==> config.mk <==
export PLATFORM = ihp-sg13g2
export DESIGN_NAME = ip_tx_arbiter
export DESIGN_NICKNAME = d
export VERILOG_FILES = /design/src/rtl/ip_tx_arbiter.sv
export SDC_FILE = /design/constraint.sdc
export NUM_CORES = 1
export LEC_CHECK = 0
export BUFFER_PORTS_ARGS = -buffer_cell sg13g2_buf_2
export CAP_MARGIN = 20
export CORE_MARGIN = 35
export CORE_UTILIZATION = 44
export CTS_CLUSTER_DIAMETER = 30
export DETAILED_ROUTE_END_ITERATION = 7
export PLACE_DENSITY = 0.82
export RECOVER_POWER = 100
export SETUP_SLACK_MARGIN = 0.2
export SLEW_MARGIN = 5
export SYNTH_ARGS = -nofsm -noshare
export SYNTH_HDL_FRONTEND = slang
export SYNTH_SLANG_ARGS = --single-unit
==> constraint.sdc <==
create_clock -name clk -period 1.2 [get_ports clk]
set_clock_uncertainty 0.1 [all_clocks]
set_input_delay 0.06 -clock clk [delete_from_list [all_inputs] [get_ports clk]]
set_output_delay 0.06 -clock clk [all_outputs]
set_load 0.005 [all_outputs]
==> src/rtl/ip_tx_arbiter.sv <==
// ip_tx_arbiter
//   Shares one IP header generator among NUM_REQ requesters. For each packet, a
//   round-robin grant is chosen in IDLE. The granted length beat is forwarded to
//   the header generator, and the generated header bytes are passed through to
//   the output. The granted requester's payload bytes follow on the same output.
//   One IDLE cycle separates consecutive packets.
//
// Ports
//   clk, sresetn                  clock, asynchronous active-low reset
//   req_len_*  (per requester)    payload-length beat (one beat per packet)
//   req_protocol, req_dest_ip     per-requester header fields
//   pay_i_*    (per requester)    byte-wide payload stream
//   hdr_len_*                     length stream towards the header generator
//   hdr_protocol, hdr_dest_ip     registered header fields of the granted requester
//   hdr_i_*                       header bytes from the header generator
//   axis_o_*                      framed packet output (header, then payload)
module ip_tx_arbiter #(
    parameter int NUM_REQ = 2
) (
    input  logic                    clk,
    input  logic                    sresetn,
    output logic [NUM_REQ-1:0]      req_len_tready,
    input  logic [NUM_REQ-1:0]      req_len_tvalid,
    input  logic [NUM_REQ-1:0]      req_len_tlast,
    input  logic [16*NUM_REQ-1:0]   req_len_tdata,
    input  logic [8*NUM_REQ-1:0]    req_protocol,
    input  logic [32*NUM_REQ-1:0]   req_dest_ip,
    output logic [NUM_REQ-1:0]      pay_i_tready,
    input  logic [NUM_REQ-1:0]      pay_i_tvalid,
    input  logic [NUM_REQ-1:0]      pay_i_tlast,
    input  logic [8*NUM_REQ-1:0]    pay_i_tdata,
    input  logic                    hdr_len_tready,
    output logic                    hdr_len_tvalid,
    output logic                    hdr_len_tlast,
    output logic [15:0]             hdr_len_tdata,
    output logic [7:0]              hdr_protocol,
    output logic [31:0]             hdr_dest_ip,
    output logic                    hdr_i_tready,
    input  logic                    hdr_i_tvalid,
    input  logic                    hdr_i_tlast,
    input  logic [7:0]              hdr_i_tdata,
    input  logic                    axis_o_tready,
    output logic                    axis_o_tvalid,
    output logic                    axis_o_tlast,
    output logic [7:0]              axis_o_tdata
);

    localparam int GW = (NUM_REQ > 1) ? $clog2(NUM_REQ) : 1;

    typedef enum logic [1:0] {IDLE, LEN, HDR, PAY} state_t;

    state_t          state_q, state_d;
    logic [GW-1:0]   grant_q, grant_d;
    logic [GW-1:0]   last_grant_q, last_grant_d;
    logic [7:0]      hdr_protocol_q, hdr_protocol_d;
    logic [31:0]     hdr_dest_ip_q, hdr_dest_ip_d;

    // Per-requester views of the flattened buses
    logic [15:0]     len_arr   [NUM_REQ];
    logic [7:0]      proto_arr [NUM_REQ];
    logic [31:0]     dest_arr  [NUM_REQ];
    logic [7:0]      pay_arr   [NUM_REQ];

    // The length stream is single-beat by construction, so its tlast carries no information.
    logic            unused_len_tlast;
    assign unused_len_tlast = ^req_len_tlast;

    genvar gi;
    generate
        for (gi = 0; gi < NUM_REQ; gi++) begin : g_req
            assign len_arr[gi]   = req_len_tdata[16*gi +: 16];
            assign proto_arr[gi] = req_protocol[8*gi +: 8];
            assign dest_arr[gi]  = req_dest_ip[32*gi +: 32];
            assign pay_arr[gi]   = pay_i_tdata[8*gi +: 8];
            assign req_len_tready[gi] = (state_q == LEN) && (grant_q == GW'(gi)) && hdr_len_tready;
            assign pay_i_tready[gi]   = (state_q == PAY) && (grant_q == GW'(gi)) && axis_o_tready;
        end
    endgenerate

    // Round-robin search starting one past the last completed grant.
    // last_grant + k never reaches 2*NUM_REQ, so a single wrap subtraction suffices.
    logic            arb_found;
    logic [GW-1:0]   arb_idx;
    logic [GW:0]     cand;

    always_comb begin
        arb_found = 1'b0;
        arb_idx   = last_grant_q;
        cand      = '0;
        for (int k = 1; k <= NUM_REQ; k++) begin
            cand = {1'b0, last_grant_q} + (GW+1)'(k);
            if (cand >= (GW+1)'(NUM_REQ)) begin
                cand = cand - (GW+1)'(NUM_REQ);
            end
            if (!arb_found && req_len_tvalid[cand[GW-1:0]]) begin
                arb_found = 1'b1;
                arb_idx   = cand[GW-1:0];
            end
        end
    end

    always_ff @(posedge clk or negedge sresetn) begin
        if (!sresetn) begin
            state_q        <= IDLE;
            grant_q        <= '0;
            last_grant_q   <= GW'(NUM_REQ - 1);
            hdr_protocol_q <= '0;
            hdr_dest_ip_q  <= '0;
        end else begin
            state_q        <= state_d;
            grant_q        <= grant_d;
            last_grant_q   <= last_grant_d;
            hdr_protocol_q <= hdr_protocol_d;
            hdr_dest_ip_q  <= hdr_dest_ip_d;
        end
    end

    // Next state and pass-through outputs
    always_comb begin
        state_d        = state_q;
        grant_d        = grant_q;
        last_grant_d   = last_grant_q;
        hdr_protocol_d = hdr_protocol_q;
        hdr_dest_ip_d  = hdr_dest_ip_q;
        hdr_len_tvalid = 1'b0;
        hdr_len_tlast  = 1'b0;
        hdr_len_tdata  = '0;
        hdr_i_tready   = 1'b0;
        axis_o_tvalid  = 1'b0;
        axis_o_tlast   = 1'b0;
        axis_o_tdata   = '0;
        case (state_q)
            IDLE: begin
                if (arb_found) begin
                    grant_d        = arb_idx;
                    hdr_protocol_d = proto_arr[arb_idx];
                    hdr_dest_ip_d  = dest_arr[arb_idx];
                    state_d        = LEN;
                end
            end
            LEN: begin
                hdr_len_tvalid = 1'b1;
                hdr_len_tlast  = 1'b1;
                hdr_len_tdata  = len_arr[grant_q];
                if (hdr_len_tready) begin
                    state_d = HDR;
                end
            end
            HDR: begin
                axis_o_tvalid = hdr_i_tvalid;
                axis_o_tdata  = hdr_i_tdata;
                hdr_i_tready  = axis_o_tready;
                if (hdr_i_tvalid && axis_o_tready && hdr_i_tlast) begin
                    state_d = PAY;
                end
            end
            PAY: begin
                axis_o_tvalid = pay_i_tvalid[grant_q];
                axis_o_tlast  = pay_i_tlast[grant_q];
                axis_o_tdata  = pay_arr[grant_q];
                if (pay_i_tvalid[grant_q] && axis_o_tready && pay_i_tlast[grant_q]) begin
                    last_grant_d = grant_q;
                    state_d      = IDLE;
                end
            end
            default: state_d = IDLE;
        endcase
    end

    assign hdr_protocol = hdr_protocol_q;
    assign hdr_dest_ip  = hdr_dest_ip_q;

endmodule

After elaboration in Yosys (flattened, before gate mapping)
Cells that the tools add are included.
Word-level totals
  bits in registers: 44
  bits of input ports: 150
  logic and storage cells: 81
Operators by class
  add/sub/neg operators: 4
  magnitude comparators: 7
  eq/ne operators: 7
  multiplexer cells: 37
  bitwise gates (word level): 3
  reduce and logical (&&, ||, !) cells: 18
Operators with widths (count)
  $mux 32: 3
  $mux 16: 4
  $mux 8: 6
  $mux 1: 17
  $pmux 8 s2: 1
  $logic_and 1x1->1: 13
  $ge 2x2->1 const B: 4
  $mux 2: 4
  $pmux 2 s4: 1
  $lt 1x2->1 const B: 3
  $ne 2x2->1 const B: 3
  $eq 2x2->1 const B: 2
  $not 1->2: 2
  $reduce_and 2->1: 2
  $reduce_and 4->1: 1
  $add 1x1->2 const B: 1
  $add 1x2->2 const B: 1
  $eq 2x1->1 const B: 1
  $logic_not 2->1: 1
  $ne 2x1->1 const B: 1
  $pmux 1 s2: 1
  $sub 1x1->1 const B: 2
  $logic_not 1->1: 1
  $not 1->1: 1

Longest topological paths before layout
Gate-level depths: netlist (run 1).
  depth in word-level cells: 13
  depth in mapped cells: 6
  depth with buffers taken out: 4

Worst setup path before layout (run 1)
Ideal clock, no wire load.
  path type: register -> register
  start point: reg last_grant_q
  end point: reg hdr_dest_ip_q[0] (netlist: hdr_dest_ip[0])
  arrival time: 0.803 ns
  path slack: 0.175 ns
  cell stages (with the launch flop): 6
  buffers on the path: 1
  period minus slack after synthesis: 1.025 ns
  cells stage by stage: dfrbpq_1 -> nor2b_1 -> a21oi_2 -> buf_8 -> mux2_1 -> mux2_1
Between the ends
  longest elaborated chain between the ends: 13
  elaborated cells between the ends (all ways): 23
  classes of those cells: 4 x add/sub; 2 x order compare; 13 x mux; 1 x bitwise; 3 x reduce/logical
RTL lines
  start: declaration: line 54  | logic [GW-1:0] last_grant_q, last_grant_d;
  start signal: assignment: line 106  | last_grant_q <= GW'(NUM_REQ - 1);
  start signal: assignment: line 112  | last_grant_q <= last_grant_d;
  $add 1x1->2: line 91  | cand = {1'b0, last_grant_q} + (GW+1)'(k);
  $ge 2x2->1 or $sub 1x1->1 (tied branches): line 92, 93
  $mux 1: line 92  | if (cand >= (GW+1)'(NUM_REQ)) begin
  $mux 1 (implied by the code) (2 in series): line 95  | if (!arb_found && req_len_tvalid[cand[GW-1:0]]) begin
  $mux 1: line 95
  $logic_not 1->1: line 95
  $logic_and 1x1->1: line 95
  $mux 1: line 95
  $not 1->2 (implied by the code): line 137  | hdr_dest_ip_d = dest_arr[arb_idx];
  $mux 32 (implied by the code) (3 in series): line 137
  end signal: assignment: line 114  | hdr_dest_ip_q <= hdr_dest_ip_d;
  end: declaration: line 56  | logic [31:0] hdr_dest_ip_q, hdr_dest_ip_d;
Parallel ways exist; a longest one is shown, timed or not. The select of a mux whose other input is x is not followed.
A chain may end at the register's enable or synchronous reset.

Worst setup path in the final report (run 1)
  start point: reg state_q[1]
  end point: out hdr_len_tdata[8]
Between the ends
  longest elaborated chain between the ends: 2
RTL lines
  start: declaration: line 52  | state_t state_q, state_d;
  start signal: assignment: line 110  | state_q <= state_d;
  $eq 2x1->1: line 132  | case (state_q)
  $mux 16: line 132
  end: declaration: line 35  | output logic [15:0] hdr_len_tdata,
Every way passes these cells.

==> summary by stage, run 1 <==
Run status
The flow ran to the end, and the final reports show no timing, DRC or antenna violations.

Synth
The number of nets in the synthesized netlist is 422. The share of the yosys chip area belonging to registers is 0.432. The number of distinct library cells after synthesis is 20.

The synthesized-area fraction occupied by ao, oa, aoi and oai cells is 0.0789. After synthesis the netlist holds a flip-flop and latch count of 44. The leading register cell type out of synthesis is sg13g2_dfrbpq_1. Of the total synthesized cell area, the portion taken by AND, OR, NAND and NOR gates is 0.133. For this run, the number of Yosys warnings is 1.

The proportion of synthesized area in mux cells is 0.298. The post-synthesis xor/xnor area fraction is 0. The synthesized area per cell is 18.4 um^2. The mapped netlist covers 4990 um^2. By area, the combinational part of the netlist is dominated by multiplexers.

Synthesis produced a netlist whose cell count is 272.

Min path
The startpoint identified for the worst hold timing path is req_protocol[13]. The number of cells traversed by the worst hold path is 3. The worst min-delay path class is primary input to flop. The sink of the worst hold path is hdr_protocol[5].

Floorplan
The well-tap cell count is 0. The floorplan step defined a core boundary enclosing 10800 um^2. The starting density of the core is 0.461.

After floorplanning, the core was divided into 27 placement rows. The top-level I/O count is 223. Measured along the y axis, the die boundary spans 177 um. The overall die area is 31200 um^2.

Measured along the x axis, the die boundary spans 177 um.

Clock network
The clock passes through at most 2 buffers. The clock tree synthesis step divided the H-tree into 3 levels. Counting the buffers created by CTS gives 9. The master cell of the clock root buffer is sg13g2_buf_4. Counting every sink on the clock net gives 44. The clock insertion delay at the later pin of the skew report is 0.23 ns. The CTS tree is done. The clock slew seen by the registers of the worst setup and hold paths is 0.04 ns.

Timing
Timing would allow up to 0.868 GHz. The number of pins with negative max-slew slack in the final report is 0. For the pin with the worst max-slew slack, the measured transition is 0.241 ns. The max-fanout violation count came to 0. The total setup violations reported at the end of the flow is 0.

Setup repair after global routing could not meet its margin everywhere. The number of hold violations in the final report was 0. The worst pin sits at a relative slew slack of 0.904. Dividing the final minimum period by the clock period gives 0.960. The worst path needs 1.15 ns of the cycle, external delays included. The final setup slack of the worst path is 0.0480 ns. Across all hold checks on the routed design, the worst slack comes to 0.0140 ns.

Cells and area
Once layout is done, the placed cells without fillers occupy 8490 um^2. 0 antenna diodes ended up in the layout. The final standard cell utilization of the core is 0.784.

The proportion of layout cells with a drive suffix above 1 is 0.458. For this run, the post-layout net count is 720. From synthesis to final layout, the design area changed by 70.1%.

Power
The largest voltage drop on the vdd net is 11.3 mV. The internal power of the cells totals 5.79 mW. The net switching power is 2.20 mW. Of the total power, the share spent switching nets is 0.275. The power density normalized to cell area is 942 nW/um^2. The portion of total power attributed to sequential cells is 0.404. The share of power burned in the clock network is 0.075. The static leakage is 234 nW. The share of total power dissipated in combinational logic is 0.521.

Setup path
In this run the critical register-to-register path is launched from last_grant_q. The reg-to-reg setup timing slack is 0.07 ns. The capture point of the worst reg-to-reg path is hdr_dest_ip[16]. STA classifies the critical path endpoint as an output port.

The data required time at the worst endpoint is 1.04 ns. The category of the critical setup timing path is flop to output port. For the worst flop-to-flop path, the logic depth is 7. The worst setup path is launched from a flop. Along the worst path, the maximum fanout reaches 8. The data arrival time at the worst-slack endpoint is 0.99 ns.

Run
The number of max-cap violations is 0.

Placed design
Timing analysis after detailed placement gives a worst setup slack of 0.0802 ns. Detailed placement finished with a half-perimeter wire length of 16800 um. The placer congestion estimate is 0.606.

The count of buffers added on input and output ports is 220. In this run the cell area measured after placement is 7100 um^2.

Global routing
The all-layer global routing usage is 0.0819. The number of global-route vias before repair is 3126. The first global-routing pass estimated 26800 um of wire. The number of antenna violations at the first check in global routing came to 0.

Entering global routing, the biggest net connects 9 pins. For this run the aggregate overflow at the end of global routing stands at 0.

Drt
In the routed design, unresolved DRC markers number 0. After the first detailed-routing iteration, the DRC count stood at 285. The final routed wire length divided by cell count is 36.7 um.

The routed via count is 3195. The number of routed nets with antenna violations is 0. The aggregate routed wire length is 21000 um. The average via count per standard cell is 5.59. The number of detailed-routing iterations run before antenna repair is 4.
## cell usage after synthesis (2+ instances only)
cell type,count,area [um^2]
sg13g2_nor2b_1,12,109
sg13g2_nand2b_1,17,154
sg13g2_and2_1,11,99.8
sg13g2_buf_4,4,58.1
sg13g2_nor3_1,2,18.1
sg13g2_a21oi_1,37,336
sg13g2_nand3_1,4,36.3
sg13g2_mux2_1,82,1490
sg13g2_buf_8,4,94.3
sg13g2_inv_1,3,16.3
sg13g2_buf_2,6,54.4
sg13g2_dfrbpq_1,44,2160
sg13g2_and3_1,3,38.1
sg13g2_nand2_1,18,131
sg13g2_buf_1,9,65.3
sg13g2_nor2_1,11,79.8
sg13g2_o21ai_1,2,18.1
## cell usage in the layout (no fill, tap or decap)
master,Yosys,layout
sg13g2_buf_4,4,14
sg13g2_and3_1,3,2
sg13g2_nor3_1,2,1
sg13g2_a22oi_1,1,1
sg13g2_buf_2,6,187
sg13g2_nor2b_2,0,7
sg13g2_a221oi_1,1,1
sg13g2_dlygate4sd3_1,0,22
sg13g2_nor3_2,0,1
sg13g2_nor2_2,0,1
sg13g2_a21oi_1,37,21
sg13g2_nor2b_1,12,5
sg13g2_buf_16,0,9
sg13g2_a21oi_2,1,17
sg13g2_o21ai_1,2,2
sg13g2_buf_1,9,68
sg13g2_nand3_1,4,4
sg13g2_mux2_1,82,82
sg13g2_dfrbpq_1,44,40
sg13g2_nand2_2,0,1
sg13g2_and3_2,0,1
sg13g2_nor2_1,11,10
sg13g2_inv_4,0,1
sg13g2_buf_8,4,19
sg13g2_dfrbpq_2,0,4
sg13g2_nand2b_1,17,17
sg13g2_inv_1,3,6
sg13g2_nand2_1,18,17
sg13g2_and2_1,11,11
## flip-flops by register name, indices dropped and copies added (netlist names)
| name | flops |
|---|---|
| grant_q | 1 |
| last_grant_q | 1 |
| hdr_protocol | 8 |
| state_q | 2 |
| hdr_dest_ip | 32 |
## per-layer routing
layer   vias up  global-route usage  part of all wire  wire [um]
Metal1     1582                   -                 -          -
Metal4        0             0.00127             0.046        974
Metal5        -                   0                 0          0
Metal3      125               0.111              0.36       7610
Metal2     1488               0.228              0.59      12400
## cell type report
| type | count | area (um^2) |
|---|---|---|
| clock buffer | 9 | 131 |
| timing repair buffer | 310 | 3480 |
| multi-input combinational | 202 | 2670 |
| fill | 443 | 2340 |
| clock inverter | 4 | 21.8 |
| sequential | 44 | 2160 |
| inverter | 3 | 21.8 |
## what timing repair did
action / CTS / global route
endpoints found under the setup margin: 73 / 76
hold buffers: 7 / 15
pin swaps: 12 / 5
resized for setup: 70 / 32
setup buffers: 24 / 4
endpoints found under the hold margin: 5 / 9
## worst max-delay path: stages (launching register included)
cell and delay (ns):
sg13g2_dfrbpq_2 0.21, sg13g2_nand2b_1 0.15, sg13g2_buf_8 0.13, sg13g2_buf_16 0.08
sg13g2_a21oi_1 0.09, sg13g2_buf_2 0.11
## power groups by stage
stage	Clock, mW	Sequential (mW)	Combinational (mW)
final	0.600	3.23	4.16
after floorplan	0	3.19	1.74
after global placement	0	3.24	3.11
after CTS	0.616	3.24	3.96
after global routing	0.676	3.29	4.45
after detailed placement	0	3.26	3.19
## worst max path at each step
| stage | endpoint | startpoint |
|---|---|---|
| after floorplan | hdr_dest_ip[0] | last_grant_q |
| after global placement | hdr_dest_ip[31] | state_q[1] |
| after detailed placement | hdr_dest_ip[16] | state_q[1] |
| after CTS | axis_o_tdata[6] | grant_q |
| after global routing | axis_o_tvalid | grant_q |
| final | hdr_len_tdata[8] | state_q[1] |
## per-stage QoR
step	std cells	setup TNS (ns)	total power, mW
after floorplan	272	0	4.93
after global placement	509	0	6.35
after detailed placement	509	0	6.45
after CTS	553	0	7.82
after global routing	572	-0.0623	8.41
final	572	0	8.00
## logic make-up after synthesis
kind of cell / after synthesis
buffers and inverters: 26
DFF: 44
muxes: 82
AOI/OAI and AO/OA: 42
and+or+nand+nor: 78
(Power assumes the default switching activity.)
==> inputs of run 2 (changes only) <==
--- a/config.mk
+++ b/config.mk
@@ -11,7 +11,7 @@
 export CORE_UTILIZATION = 44
 export CTS_CLUSTER_DIAMETER = 30
 export DETAILED_ROUTE_END_ITERATION = 7
-export PLACE_DENSITY = 0.82
+export PLACE_DENSITY = 0.83
 export RECOVER_POWER = 100
 export SETUP_SLACK_MARGIN = 0.2
 export SLEW_MARGIN = 5
==> summary by stage, run 2 (synthesized netlist as in run 1, its figures left out) <==
Floorplan
The floorplan core area is 10800 um^2. The well-tap cell count is 0. The die is 177 um wide. The top-level I/O count is 223. The die is 177 um tall.

The die covers 31200 um^2. The row count is 27. For this configuration, the core starts out at a cell density of 0.461.

Placed design
The worst-case setup slack after placement is 0.0209 ns. After detailed placement, the total cell area comes to 7100 um^2. The placer congestion estimate is 0.588. The number of port buffers is 220. The number of placed instances, taps included is 510.

Detailed placement finished with a half-perimeter wire length of 16800 um.

Cells and area
The fill cell instance count of the final layout is 462. The number of antenna diodes in the final layout is 0. The top cell types in the final layout, fill and taps aside, are sg13g2_buf_2 (188), sg13g2_mux2_1 (82), sg13g2_buf_1 (69), sg13g2_dfrbpq_1 (41), sg13g2_a21oi_2 (24). Once layout is complete, the utilization of the core stands at 0.759. The library cell used most frequently in the layout, excluding fill and tap cells, is sg13g2_buf_2. The number of nets in the final layout is 709. The post-layout instance area is 8220 um^2. The area used by multi-input combinational logic is 2710 um^2. The flip-flop count of the largest register, all copies and words added is 32. For this run, the number of standard cells in the final layout without fillers is 561.

The sequential cell area is 2160 um^2. From synthesis to final layout, the design area changed by 64.7%. In the final layout, the share of cells above drive strength 1 is 0.471.

Setup path
In this run the critical register-to-register path is launched from last_grant_q. STA classifies the critical path endpoint as an output port. The setup path with the least slack is of type flop to output port. Of all nets on the critical path, the largest fanout is 8. The worst register-to-register path has a setup slack of 0.09 ns.

In this run the critical register-to-register path is captured at hdr_dest_ip[23]. For the worst setup path, the data required time is 1.04 ns. The worst setup path is launched from a flop.

The data arrival time at the worst-slack endpoint is 0.98 ns. Measured in cells, the most critical reg-to-reg path has a length of 7. In this run the worst setup path begins at state_q[1].

Drt
Once detail routing completed, the nets flagged for antenna violations numbered 0. The aggregate routed wire length is 20500 um. The final routed wire length divided by cell count is 36.6 um. The average via count per standard cell is 5.54. The routed via count is 3109. Before antenna repair, the detailed router went through 4 iterations. The first routing iteration left 200 violations.

For this run, design rule violations remaining after detail routing come to 0.

Global routing
The number of global-route vias before repair was 3015. Entering global routing, the biggest net connects 9 pins. For this run, global-route usage on Metal3 was measured as 0.103. The busiest metal layer after global routing is Metal2. The first-pass GRT wire length is 26600 um.

For this run, the total global-route usage over all layers was measured as 0.0821. In the global route stage, Metal2 resource usage came out at 0.232. The number of antenna violations at the first check in global routing is 0. For this run the aggregate overflow at the end of global routing stands at 0. The fraction of Metal4 tracks used by global routing is 0.00759.

Clock network
The number of clock sinks is 44. The number of clock buffers added by TritonCTS is 9. The tree is rooted in a sg13g2_buf_4.

At the later pin of the worst-skew pair, clock insertion delay measures 0.23 ns. The depth of the CTS H-tree is 3. The CTS tree is done.

Clock-pin slew was measured on the worst setup and hold paths at 0.04 ns. The maximum clock path buffer count is 2.

Power
The internal portion of the total power is 5.66 mW. The combinational cell fraction of total power is 0.511. In this run the power density over the cells is 956 nW/um^2. The analysis attributes to cell leakage a power of 246 nW.

In this run the power spent charging and discharging nets is 2.20 mW. The share of power burned in the clock network is 0.077. Of the total power, the share spent switching nets is 0.279. The portion of total power attributed to sequential cells is 0.413. The post-route total power is 7.86 mW. IR analysis of the VDD net gives a maximum drop of 11.6 mV.

Run status
The run finished with clean final reports.

Timing
For this run, the top clock speed supported by timing is 0.874 GHz. Setup repair after global routing could not meet its margin everywhere. Final hold analysis gives a worst-case slack of 0.0130 ns. The number of hold violations in the final report is 0. The max-fanout violation count is 0. The number of pins with negative max-slew slack in the final report is 0. At the pin with the least slew margin, the transition time is 0.222 ns.

Setup violations remaining at the end of the flow were counted as 0. Setup slack on the critical path of the routed design comes to 0.0552 ns. The smallest clock period supported by the final layout is computed as 1.14 ns. The total negative slack for setup checks is 0 ns. The portion of the clock cycle consumed by the worst path in the final layout is 0.954. The worst pin sits at a relative slew slack of 0.911.

Run
The number of max-cap violations is 0.

Min path
The tightest min-delay check is of the primary input to flop type. The path with the worst hold slack has its endpoint at hdr_protocol[7]. The number of cells traversed by the worst hold path is 3.

The beginning of the worst hold path is req_protocol[15].
[run 2: changes by cell type in the layout (fill, tap and decap cells not counted), moves of 4 or more]
cell                  previous run  this run
sg13g2_dlygate4sd3_1            22        13
sg13g2_a21oi_1                  21        14
sg13g2_a21oi_2                  17        24
sg13g2_buf_16                    9         5
[run 2: area by class of cell]
| class | instances | area share |
|---|---|---|
| clock buffers | 9 | 0.0159 |
| repair buffers | 299 | 0.386 |
| multi-input cells | 202 | 0.330 |
| inverters | 3 | 0.00265 |
| flip-flops and latches | 44 | 0.263 |
| clock inverters | 4 | 0.00265 |
[run 2: worst max-delay path, cell delays in order (launching register included)]
cell and delay, ns:
sg13g2_dfrbpq_2 0.20, sg13g2_buf_8 0.08, sg13g2_nand2b_1 0.11, sg13g2_buf_8 0.11, sg13g2_buf_8 0.09, sg13g2_a21oi_2 0.06
sg13g2_buf_2 0.09
[run 2: worst max-delay path by stage]
stage,to,cells after the start
after global routing,hdr_len_tdata[13],6
after floorplan,hdr_dest_ip[0],5
after detailed placement,hdr_protocol[0],6
after global placement,hdr_protocol[4],6
after CTS,axis_o_tvalid,6
final,hdr_len_tdata[13],6
[run 2: power by group through the flow]
| stage | sequential (mW) | clock, mW | combinational (mW) |
|---|---|---|---|
| 5_1_grt | 3.31 | 0.669 | 4.32 |
| 3_3_place_gp | 3.23 | 0 | 3.10 |
| 2_1_floorplan | 3.19 | 0 | 1.74 |
| 4_1_cts | 3.25 | 0.611 | 3.81 |
| 3_5_place_dp | 3.25 | 0 | 3.20 |
| 6_report | 3.24 | 0.601 | 4.02 |
[run 2: what timing repair did]
action	4_1_cts	5_1_grt
pin swaps	4	14
hold endpoints to repair	9	3
hold buffers	10	3
setup buffers	15	10
endpoints found under the setup margin	73	74
resized for setup	58	40
[run 2: routing by layer]
layer	vias to the layer above	routed length (um)
Metal1	1553	-
Metal2	1420	12300
Metal3	136	6900
Metal4	0	1310
Metal5	-	0
